==> src/rtl/param_shift_register.sv <==
// Parametrised universal shift register: hold, shift right/left, parallel load and rotate,
// with a saturating shift counter and a one-cycle done pulse once a loaded word is shifted out.
module param_shift_register #(
    parameter int               WIDTH       = 8,
    parameter logic [WIDTH-1:0] RESET_VALUE = {WIDTH{1'b0}},
    parameter int               CW          = $clog2(WIDTH + 1)
) (
    input  logic             clk,
    input  logic             reset_n,
    input  logic             en,
    input  logic [1:0]       mode,
    input  logic             rotate,
    input  logic             serial_in_right,
    input  logic             serial_in_left,
    input  logic [WIDTH-1:0] parallel_in,
    output logic [WIDTH-1:0] parallel_out,
    output logic             serial_out_right,
    output logic             serial_out_left,
    output logic [CW-1:0]    shift_count,
    output logic             done
);

    typedef enum logic [1:0] {
        MODE_HOLD  = 2'b00,
        MODE_RIGHT = 2'b01,
        MODE_LEFT  = 2'b10,
        MODE_LOAD  = 2'b11
    } mode_e;

    localparam logic [CW-1:0] CNT_FULL = CW'(WIDTH);
    localparam logic [CW-1:0] CNT_LAST = CW'(WIDTH - 1);
    localparam logic [CW-1:0] CNT_ONE  = {{(CW - 1){1'b0}}, 1'b1};
    localparam logic [CW-1:0] CNT_ZERO = {CW{1'b0}};

    logic [WIDTH-1:0] r_q;
    logic [WIDTH-1:0] w_q_next;
    logic [CW-1:0]    r_count;
    logic [CW-1:0]    w_count_next;
    logic             r_done;
    logic             w_done_next;
    logic             w_shift;
    logic             w_load;
    logic             w_fill_right;
    logic             w_fill_left;

    // Select the bit entering each end: serial input, or the bit leaving the opposite end on rotate.
    always_comb begin
        w_fill_right = serial_in_right;
        w_fill_left  = serial_in_left;
        if (rotate) begin
            w_fill_right = r_q[0];
            w_fill_left  = r_q[WIDTH-1];
        end else begin
            w_fill_right = serial_in_right;
            w_fill_left  = serial_in_left;
        end
    end

    // Data path next state and classification of the current edge as shift or load.
    always_comb begin
        w_q_next = r_q;
        w_shift  = 1'b0;
        w_load   = 1'b0;
        if (en) begin
            case (mode)
                MODE_HOLD: begin
                    w_q_next = r_q;
                end
                MODE_RIGHT: begin
                    w_q_next = {w_fill_right, r_q[WIDTH-1:1]};
                    w_shift  = 1'b1;
                end
                MODE_LEFT: begin
                    w_q_next = {r_q[WIDTH-2:0], w_fill_left};
                    w_shift  = 1'b1;
                end
                MODE_LOAD: begin
                    w_q_next = parallel_in;
                    w_load   = 1'b1;
                end
                default: begin
                    w_q_next = r_q;
                end
            endcase
        end else begin
            w_q_next = r_q;
        end
    end

    // Saturating shift counter; done fires only on the WIDTH-1 -> WIDTH transition so it cannot re-pulse.
    always_comb begin
        w_count_next = r_count;
        w_done_next  = 1'b0;
        if (w_load) begin
            w_count_next = CNT_ZERO;
            w_done_next  = 1'b0;
        end else if (w_shift) begin
            if (r_count < CNT_FULL) begin
                w_count_next = r_count + CNT_ONE;
            end else begin
                w_count_next = CNT_FULL;
            end
            w_done_next = (r_count == CNT_LAST);
        end else begin
            w_count_next = r_count;
            w_done_next  = 1'b0;
        end
    end

    // State registers with asynchronous active-low reset.
    always_ff @(posedge clk or negedge reset_n) begin
        if (!reset_n) begin
            r_q     <= RESET_VALUE;
            r_count <= CNT_ZERO;
            r_done  <= 1'b0;
        end else begin
            r_q     <= w_q_next;
            r_count <= w_count_next;
            r_done  <= w_done_next;
        end
    end

    assign parallel_out     = r_q;
    assign serial_out_right = r_q[0];
    assign serial_out_left  = r_q[WIDTH-1];
    assign shift_count      = r_count;
    assign done             = r_done;

endmodule

==> config.mk <==
export PLATFORM = ihp-sg13g2
export DESIGN_NAME = param_shift_register
export DESIGN_NICKNAME = d
export VERILOG_FILES = /design/src/rtl/param_shift_register.sv
export SDC_FILE = /design/constraint.sdc
export NUM_CORES = 1
export LEC_CHECK = 0
export ABC_AREA = 1
export BUFFER_PORTS_ARGS = -buffer_cell sg13g2_buf_2
export CAP_MARGIN = 25
export CORE_AREA = 18 18 81 84
export CTS_CLUSTER_DIAMETER = 150
export DETAILED_ROUTE_END_ITERATION = 10
export DIE_AREA = 0 0 99 102
export RECOVER_POWER = 50
export SYNTH_ARGS = -nofsm -noshare
export SYNTH_HDL_FRONTEND = slang
export SYNTH_SLANG_ARGS = --single-unit
export TNS_END_PERCENT = 20
==> constraint.sdc <==
create_clock -name clk -period 1.66 [get_ports clk]
set_input_delay 0.498 -clock clk [delete_from_list [all_inputs] [get_ports clk]]
set_output_delay 0.498 -clock clk [all_outputs]
set_load 0.05 [all_outputs]
# --- Yosys cells after proc, flatten, opt, wreduce, memory -nomap -nowiden ---
# Index checks and enable logic that the tools add are counted.
totals:
  wordCells: 26
  regBits: 13
  in_bits: 16
op_classes:
  bitwise_logic: 1
  reduce_logical: 4
  n_addsub: 1
  magnitude_cmp: 1
  mux: 12
  eq_ne: 4
op_table:
  columns: ["operator", "n"]
  rows:
  - ["8-bit case mux with 3 select lines", 1]
  - ["4-bit 2-to-1 mux", 3]
  - ["1-bit 2-to-1 mux", 8]
  - ["4-bit by 1-bit adder with 4-bit output, second input constant", 1]
  - ["2-bit equality test, second input constant", 2]
  - ["4-bit by 3-bit equality test with 1-bit output, second input constant", 1]
  - ["4-bit < comparator, second input constant", 1]
  - ["2-bit by 1-bit equality test with 1-bit output, second input constant", 1]
  - ["2-bit zero test", 1]
  - ["2-bit AND reduction", 1]
  - ["2-bit nonzero test", 1]
  - ["2-bit OR reduction", 1]
  - ["1-bit inverter", 1]

# --- Logic depth before layout (Yosys ltp) ---
# Gate-level depths: netlist (run 1).
depth:
  ltp_word: 6
  depth_mapped: 8
  mapped_depth_nobuf: 7

# --- Least setup slack after synthesis (run 1) ---
# No wires, ideal clock.
synth_timing:
  kind: "input port to flip-flop"
  startpoint: "input port mode[0]"
  endpoint: "register r_count[0] (netlist: shift_count[0])"
  t_arrival_ps: 947
  stages: 8
  path_slack_ps: 591
  t_required_ps: 1538
  setup_ps: 122
  cell_sequence: "buf_16 inv_2 a21oi_2 buf_4 nand2_1 inv_1 nor2_1 nor2b_1"
synth_between:
  elab_chain_len: 5
  word_cells_on_any_way: 10
  classes_between: "eq/ne (3); mux (5); reduce/logical (2)"
synth_rtl:
  columns: ["item", "line_no", "text"]
  rows:
  - ["start, declared", "11", "input logic [1:0] mode,"]
  - ["2-bit equality test / 2-bit by 1-bit equality test with 1-bit output (equally long branches)", "65", "case (mode)"]
  - ["2-bit OR reduction (no source line)", null, null]
  - ["1-bit 2-to-1 mux", "65", null]
  - ["1-bit 2-to-1 mux", "64", "if (en) begin"]
  - ["2-bit nonzero test (no source line)", null, null]
  - ["end signal, assigned", "118", "r_count <= w_count_next;"]
  - ["end, declared", "37", "logic [CW-1:0] r_count;"]
# Parallel ways exist; a longest one is shown, timed or not.
# A chain may end at the register's enable or synchronous reset.

# --- Final worst setup path (run 1) ---
layout_timing:
  startpoint: "input port mode[1]"
  endpoint: "register r_q[6] (netlist: parallel_out[6])"
layout_between:
  elab_chain_len: 3
  word_cells_on_any_way: 7
  classes_between: "eq/ne (3); mux (1); bitwise (1); reduce/logical (2)"
layout_rtl:
  columns: ["item", "line_no", "text"]
  rows:
  - ["branches (longest 3 deep; another with 8-bit case mux with 3 select lines)", null, null]
  - ["end signal, assigned", "117", "r_q <= w_q_next;"]
  - ["end, declared", "35", "logic [WIDTH-1:0] r_q;"]
# Several ways; the timed one is not identified.

==> flow_summary.toml, run 1 <==
[status]
status = "finished clean"

[die]
die_area_mm2 = 0.0101
core_mm2 = 0.00401
rows = 17
die_x_um = 99
n_tap_cell = 0
ios = 31
start_util_pct = 36.7
die_h_um = 102

[power]
p_int_mw = 0.661
p_sw_mw = 0.341
clkPwrFrac_pct = 10.3
swShare_pct = 34.0
leakagePower_nw = 145
power_frac_comb_pct = 34.3
p_per_area_mw_per_mm2 = 587
power_frac_seq_pct = 55.4
vdd_drop_max_uv = 3500

[clock_tree]
worstSkewPairLatency_ns = 0.17
holdBufCountCts = 0
cts.sinks = 13
clk_pin_slew_ns = 0.08
cts_setup_buffers = 0
cts_tree = "done"
postCtsResizedCells = 0
cts_made_buffers = 3
clk_path_buf_depth = 2
clockRootBuffer = "buf_2"
cts_htree_levels = 1

[cells_and_area]
drive_gt1_share_pct = 23.4
layout.nets = 162
diodes = 0
area_growth_pct = 16.2
final_cell_area_mm2 = 0.00171

[synth]
synth_area_leaders = "dfrbpq_1 43%, nand2_1 16%, nor2_1 8.9%, nand3_1 8.6%, nor2b_1 5.6%"
synth_cell_type_count = 18
yosysMostFrequentCell = "nand2_1"
yosys_warnings = 1
synth_area_mm2 = 0.00147
yosysTopAreaCellShare_pct = 43.3
ys_seq_area_share_pct = 43.3
postSynthAreaPerCell_um2 = 13.1
ys_ff_latch = 13
syn_nets = 128
syn-instance-count = 112
yosys_most_used_dff = "dfrbpq_1"
synth_commonest_cells = "33 x nand2_1, 18 x nor2_1, 14 x nand3_1"
yosysTopAreaCell = "dfrbpq_1"

[timing]
drv_fanout = 0
timing.final.crit_share_pct = 78.4
rsz0062_at_grt = "no"
setup_tns_ns = 0
hold_viol = 0
max-slew-margin-rel_pct = 86.3
min_period_ns = 1.30
skew_ns = 0.00770
setup_viol = 0
clock.fmax_mhz = 769
slew_viol_final = 0
worst_slew_pin_slew_ns = 0.344

[global_route]
first_global_vias = 777
grt_pass1_wl_um = 4630
grt_overflow = 0
grt_max_degree = 9
track_usage_pct = 4.33
antenna_found_initial = 0

[placed_design]
hpwl_um = 2390
place_congestion = 0.477
io_buffers = 30
placed_area_mm2 = 0.00169

[critical_path]
end_kind = "flip-flop"
crit_family = "buffers and inverters"
cp-start-kind = "primary input"
max_stage_delay_ns = 0.27
worst-path-buf-inv = 3
worst-setup-path-type = "in2reg"
r2r_start = "shift_count[0]"
cp_data_required_time_ns = 1.73
crit_chain = "buf_2, inv_1, a21oi_1, buf_1, nand3_1, nor2b_1, nor2_1"
endpoint = "parallel_out[6]"
r2r.worst_path.cells = 4
ff2ff_setup_slack_ns = 0.96
startpoint = "mode[1]"
cp.arrival_ns = 1.37
crit_cells = 7
critical-path-slowest-cell = "a21oi_1"
r2r-end = "shift_count[3]"
worstPathMaxFanout = 8

[detailed_routing]
drc = 0
wire_per_inst_um = 20.0
via_count = 739
antenna_left = 0
drtIter0Drc = 49
firstDrtPassIters = 4
routed_via_density = 5.10
wl_um = 2910

[run]
cap_violations = 0

[min_path]
hp-class = "reg2reg"
==> per-stage QoR <==
stage	instances	util, %	hold slack [ns]	setup WS [ns]	total power, mW
finish	145	42.6	0.313	0.359	1.00
global route	145	42.6	0.335	0.246	1.06
CTS	145	42.9	0.315	0.544	1.02
detailed placement	141	42.1	0.292	0.342	0.918
global placement	141	42.1	0.297	0.368	0.914
floorplan	112	-	0.416	0.591	0.814
==> power by group through the flow <==
stage,clock network [mW],logic (mW),registers (mW)
finish,0.104,0.343,0.555
global route,0.121,0.372,0.564
CTS,0.108,0.352,0.557
detailed placement,0,0.352,0.566
global placement,0,0.350,0.564
floorplan,0,0.130,0.684
==> layout make-up <==
cell class	instances	area (µm²)
Clock buffer	3	27.2
Timing Repair Buffer	34	296
Multi-Input combinational cell	84	686
Clock inverter	1	5.44
Sequential cell	13	637
Fill cell	281	2300
Inverter	10	56.2
==> layout by cell type (no fill, tap or decap) <==
master,count
buf_1,7
nor2b_2,2
nor2b_1,9
nand2_1,33
a21oi_1,3
inv_2,1
a22oi_1,1
buf_2,30
nand3_1,14
nand2b_1,2
xnor2_1,1
nor2_1,18
nor2_2,1
dfrbpq_1,13
inv_1,10
==> registers in the layout (all words and copies together) (netlist names) <==
name and cells:
shift_count 4, parallel_out 8, done 1
==> worst min-delay path by stage <==
stage / startpoint / endpoint / slack, ns / cells past startpoint
2_1_floorplan: shift_count[3] / shift_count[3] / 0.42 / 2
3_5_place_dp: shift_count[3] / shift_count[3] / 0.29 / 2
6_report: shift_count[3] / shift_count[3] / 0.31 / 2
5_1_grt: shift_count[3] / shift_count[3] / 0.33 / 2
3_3_place_gp: shift_count[3] / shift_count[3] / 0.30 / 2
4_1_cts: shift_count[3] / shift_count[3] / 0.32 / 2
==> per-layer routing <==
layer   wire, µm  global-route usage (%)  part of all wire [%]  vias up
Metal2      1720                    11.5                    59      315
Metal1         -                       -                     -      418
Metal4        23                       0                  0.79        0
Metal5         0                       0                     0        -
Metal3      1160                    6.32                    40        6
==> kinds of logic after synthesis <==
family          synth area share (%)
simple gates                    43.1
buf+inv                         9.63
flops                           43.3
compound gates                  2.96
xor+xnor                       0.988
==> worst reg2reg max path: stages (launching register included) <==
cell	delay, ns
dfrbpq_1	0.22
nand2_1	0.10
nor2b_1	0.10
a21oi_1	0.08
a21oi_1	0.08
(Power assumes the default switching activity.)
==> run 2: changes to the inputs <==
ABC_AREA = 0   (was 1)
CORE_AREA = not set   (was 18 18 81 84)
CORE_UTILIZATION = 40   (was not set)
DIE_AREA = not set   (was 0 0 99 102)
clock period = 1.3 ns   (was 1.66 ns; I/O delays follow)
==> run 2 against run 1 <==
  * Global-route usage increased by 0.95 points
  * Synthesized area grew 7.4%
  * Count of clock-buffer cells in the layout unchanged
  * Die area shrank 5.2%
  * Final cell count is 1.4% lower
  * Critical path depth fell by 5
  * Critical path type is now reg2out
  * Largest cell class unchanged
  * Largest power group unchanged
  * Highest routed layer unchanged
==> flow_summary.toml, run 2 <==
[status]
status = "finished clean"

[clock_tree]
cts_tree = "done"
clockRootBuffer = "buf_2"
clk_path_buf_depth = 2
cts.sinks = 13
worstSkewPairLatency_ns = 0.18
cts_made_buffers = 3
cts_htree_levels = 1
holdBufCountCts = 0
postCtsResizedCells = 0
cts_setup_buffers = 0
clk_pin_slew_ns = 0.09

[critical_path]
critical-path-slowest-cell = "dfrbpq_1"
end_kind = "output port"
worst-setup-path-type = "reg2out"
startpoint = "shift_count[0]"
ff2ff_setup_slack_ns = 0.43
worst-path-buf-inv = 2
crit_family = "buffers and inverters"
cp_data_required_time_ns = 0.91
r2r.worst_path.cells = 5
r2r_start = "shift_count[0]"
worstPathMaxFanout = 5
crit_chain = "buf_1, buf_2"
cp.arrival_ns = 0.72
r2r-end = "shift_count[1]"
endpoint = "shift_count[0]"
max_stage_delay_ns = 0.24
crit_cells = 2
cp-start-kind = "flip-flop"

[detailed_routing]
wire_per_inst_um = 24.4
firstDrtPassIters = 4
drtIter0Drc = 54
drc = 0
antenna_left = 0
wl_um = 3490
via_count = 878
routed_via_density = 6.14

[timing]
worst_slew_pin_slew_ns = 0.234
drv_fanout = 0
skew_ns = 0.00921
clock.fmax_mhz = 904
max-slew-margin-rel_pct = 90.7
rsz0062_at_grt = "no"
setup_tns_ns = 0
min_period_ns = 1.11
setup_viol = 0
timing.final.crit_share_pct = 85.1
slew_viol_final = 0
hold_viol = 0

[cells_and_area]
postLayoutCoreUtil_pct = 48.6
final_cell_area_mm2 = 0.00183
diodes = 0
area_growth_pct = 16.2
layout_common_cells = "30 x buf_2, 14 x a22oi_1, 14 x o21ai_1, 14 x buf_1, 13 x dfrbpq_1"
layout_commonest_cell = "buf_2"
largest_register_ff_count = 8
layout.nets = 160
drive_gt1_share_pct = 23.1

[die]
core_mm2 = 0.00377
die_area_mm2 = 0.00957
start_util_pct = 41.8
die_x_um = 97.8
rows = 16
die_h_um = 97.8
n_tap_cell = 0
ios = 31

[global_route]
grt_pass1_wl_um = 5540
first_global_vias = 888
grt_overflow = 0
use_metal4_pct = 0.367
grt-busiest-layer = "Metal2"
grt_max_degree = 9
antenna_found_initial = 0
track_usage_pct = 5.28
grt_util_metal2_pct = 13.8
use_metal3_pct = 7.81

[power]
leakagePower_nw = 128
p_int_mw = 0.898
p_sw_mw = 0.509
vdd_drop_max_uv = 4680
p_per_area_mw_per_mm2 = 767
clkPwrFrac_pct = 10.1
swShare_pct = 36.2
power_frac_comb_pct = 36.8
power_frac_seq_pct = 53.2

[synth]
yosys_most_used_dff = "dfrbpq_1"
syn_nets = 122
synth_area_mm2 = 0.00158
synth_commonest_cells = "14 x a22oi_1, 14 x o21ai_1, 13 x dfrbpq_1"
ys_seq_area_share_pct = 40.4
synth_cell_type_count = 24
yosysTopAreaCell = "dfrbpq_1"
yosys_warnings = 1
yosysTopAreaCellShare_pct = 40.4
synth_area_leaders = "dfrbpq_1 40%, a22oi_1 9.6%, o21ai_1 8.0%, nor3_1 5.2%, mux2_1 4.6%"
ys_ff_latch = 13
postSynthAreaPerCell_um2 = 14.9
syn-instance-count = 106

[placed_design]
hpwl_um = 2730
placed_area_mm2 = 0.00181
io_buffers = 30
place_congestion = 0.465

[run]
cap_violations = 0

[min_path]
hp-class = "reg2reg"
## run 2: worst min-delay path, delay by kind of cell, from the launching register on
family	cells	cell delay (ns)
AND/OR/NAND/NOR	1	0.04
flip-flops	1	0.23
AO/OA/AOI/OAI	1	0.06
## run 2: how the worst min path moves through the flow
stage | startpoint | endpoint | depth (start not counted)
final | parallel_out[7] | parallel_out[7] | 2
after CTS | parallel_out[7] | parallel_out[7] | 2
after floorplan | parallel_out[7] | parallel_out[7] | 2
after global routing | parallel_out[7] | parallel_out[7] | 2
after detailed placement | parallel_out[7] | parallel_out[7] | 2
after global placement | parallel_out[7] | parallel_out[7] | 2
## run 2: routing by layer
metal	wire length (µm)	part of all wire [%]	vias to the layer above
Metal5	0	0	-
Metal3	1450	42	16
Metal2	1980	57	396
Metal1	-	-	466
Metal4	55	1.6	0
## run 2: cell type report
cell class	instances	area (µm²)
Timing Repair Buffer	41	347
Clock inverter	1	5.44
Fill cell	237	1940
Clock buffer	3	27.2
Inverter	5	29.0
Sequential cell	13	637
Multi-Input combinational cell	80	789
## run 2: stage by stage
step	std cells	power, mW	hold WS (ns)	worst slack [ns]
6_report	143	1.41	0.347	0.193
5_1_grt	143	1.48	0.391	0.130
2_1_floorplan	106	1.13	0.429	0.329
4_1_cts	143	1.42	0.351	0.188
3_5_place_dp	139	1.28	0.326	0.131
3_3_place_gp	139	1.28	0.321	0.161
## run 2: logic make-up (layout without fill, tap and decap cells)
| logic type | after synthesis | after routing | share of synthesized area [%] |
|---|---|---|---|
| flip-flops | 13 | 13 | 40.4 |
| buffers and inverters | 13 | 50 | 9.66 |
| AO/OA/AOI/OAI | 36 | 36 | 23.1 |
| multiplexers | 4 | 4 | 4.60 |
| XOR/XNOR | 1 | 1 | 0.920 |
| AND/OR/NAND/NOR | 39 | 39 | 21.4 |
## run 2: power groups by stage
stage | Combinational [mW] | Sequential [mW] | Clock, mW
finish | 0.517 | 0.748 | 0.142
global route | 0.562 | 0.762 | 0.161
CTS | 0.523 | 0.749 | 0.144
detailed placement | 0.522 | 0.762 | 0
global placement | 0.518 | 0.759 | 0
floorplan | 0.205 | 0.920 | 0
==> run 3: changes to the inputs <==
CORE_AREA = 18 18 81 84   (was not set)
CORE_UTILIZATION = not set   (was 40)
DIE_AREA = 0 0 99 102   (was not set)
GPL_TIMING_DRIVEN = 0   (was not set)
PLACE_DENSITY = 0.65   (was not set)
==> run 3 against run 2 <==
  * Sequential power is 2% lower
  * Count of clock-buffer cells in the layout stayed put
  * Fmax is 1.8% higher
  * Sequential share of layout area is 1.2 points lower
==> flow_summary.toml, run 3 (synthesis results as in run 2) <==
[global_route]
grt_max_degree = 9
antenna_found_initial = 0
grt_overflow = 0
grt_pass1_wl_um = 5910
track_usage_pct = 5.28
first_global_vias = 923

[die]
die_h_um = 102
n_tap_cell = 0
core_mm2 = 0.00401
ios = 31
start_util_pct = 39.4
die_x_um = 99
rows = 17
die_area_mm2 = 0.0101

[power]
clkPwrFrac_pct = 9.7
p_per_area_mw_per_mm2 = 743
p_sw_mw = 0.508
swShare_pct = 36.0
power_frac_comb_pct = 38.3
vdd_drop_max_uv = 2740
p_int_mw = 0.903
power_frac_seq_pct = 52.0
leakagePower_nw = 140

[critical_path]
cp.arrival_ns = 1.13
crit_family = "buffers and inverters"
cp_data_required_time_ns = 1.35
end_kind = "flip-flop"
critical-path-slowest-cell = "buf_1"
cp-start-kind = "primary input"
worst-setup-path-type = "in2reg"
worstPathMaxFanout = 8
crit_chain = "buf_1, buf_1, buf_4, buf_1, xnor2_1, nor3_1"
max_stage_delay_ns = 0.19
worst-path-buf-inv = 4
cpMostUsedCell = "buf_1"

[cells_and_area]
seqCellArea_um2 = 637
nFillCells = 251
area_growth_pct = 20.3
largest_register_ff_count = 8
postLayoutCoreUtil_pct = 47.4
multi_input_area_um2 = 789
final_cell_area_mm2 = 0.00190
diodes = 0
finalNonFillerCells = 147
layout.nets = 164
drive_gt1_share_pct = 23.1
layout_common_cells = "28 x buf_2, 17 x buf_1, 14 x a22oi_1, 14 x o21ai_1, 13 x dfrbpq_1"
layout_commonest_cell = "buf_2"

[clock_tree]
cts.sinks = 13
cts_tree = "done"
postCtsResizedCells = 0
worstSkewPairLatency_ns = 0.18
cts_htree_levels = 1
holdBufCountCts = 0
cts_setup_buffers = 0
cts_made_buffers = 3
clockRootBuffer = "buf_2"
clk_pin_slew_ns = 0.09
clk_path_buf_depth = 2

[run]
cap_violations = 0

[timing]
drv_fanout = 0
timing.final.crit_share_pct = 83.6
rsz0062_at_grt = "no"
clock.fmax_mhz = 920
setup_viol = 0
whs_ns = 0.344
max-slew-margin-rel_pct = 89.7
worst_slew_pin_slew_ns = 0.258
min_period_ns = 1.09
setup_tns_ns = 0
hold_viol = 0
skew_ns = 0.0111
slew_viol_final = 0

[placed_design]
placed_area_mm2 = 0.00190
place_congestion = 0.477
io_buffers = 28
hpwl_um = 2820
placedCellCount = 143

[detailed_routing]
via_count = 892
drc = 0
wire_per_inst_um = 24.3
antenna_left = 0
wl_um = 3580
drtIter0Drc = 88
routed_via_density = 6.07
firstDrtPassIters = 4

[status]
status = "finished clean"

[min_path]
hp-class = "reg2reg"
==> run 3: cell types whose count changed in the layout (fill, tap and decap cells not counted), sizes merged <==
cell  previous run  this run
buf             44        48
==> run 3: through the flow <==
| step | setup slack, ns | total power, mW |
|---|---|---|
| 6_report | 0.213 | 1.41 |
| 3_3_place_gp | 0.241 | 1.27 |
| 2_1_floorplan | 0.329 | 1.13 |
| 5_1_grt | 0.145 | 1.49 |
| 3_5_place_dp | 0.0801 | 1.30 |
| 4_1_cts | 0.247 | 1.43 |
==> run 3: path summary, 6_finish.rpt <==
path / from / end / slack, ns / depth (start not counted)
worst min register to register: parallel_out[7] / parallel_out[7] / 0.34 / 2
worst min-delay path: parallel_out[7] / parallel_out[7] / 0.34 / 2
worst max-delay path: mode[1] / done / 0.21 / 6
worst max register to register: shift_count[0] / shift_count[1] / 0.39 / 5
max in group asynchronous: reset_n / parallel_out[1] / 0.60 / 2
min in group asynchronous: reset_n / shift_count[0] / 0.56 / 2
==> run 3: metal layers <==
layer | vias to the layer above | global-route usage [%] | routed length (µm)
Metal2 | 395 | 13.5 | 1960
Metal5 | - | 0 | 0
Metal1 | 472 | - | -
Metal4 | 0 | 0.188 | 113
Metal3 | 25 | 7.95 | 1500
==> run 3: tightest hold or removal path, cell delays in order, from the launching register on <==
cell and delay [ns]:
dfrbpq_1 0.23, a21oi_1 0.06, nor3_1 0.04
==> run 3: layout make-up <==
cell class / count / area share, %
Inverter: 5 / 1.53
Timing Repair Buffer: 37 / 16.4
Clock inverter: 1 / 0.287
Clock buffer: 3 / 1.43
Multi-Input combinational cell: 80 / 41.5
Buffer: 8 / 5.25
Sequential cell: 13 / 33.5
==> run 3: power by group through the flow <==
stage	Clock [mW]	Sequential (mW)	Combinational (mW)
after floorplan	0	0.920	0.205
after global placement	0	0.768	0.504
after detailed placement	0	0.746	0.551
after CTS	0.143	0.734	0.553
after global routing	0.163	0.743	0.584
final	0.137	0.733	0.541
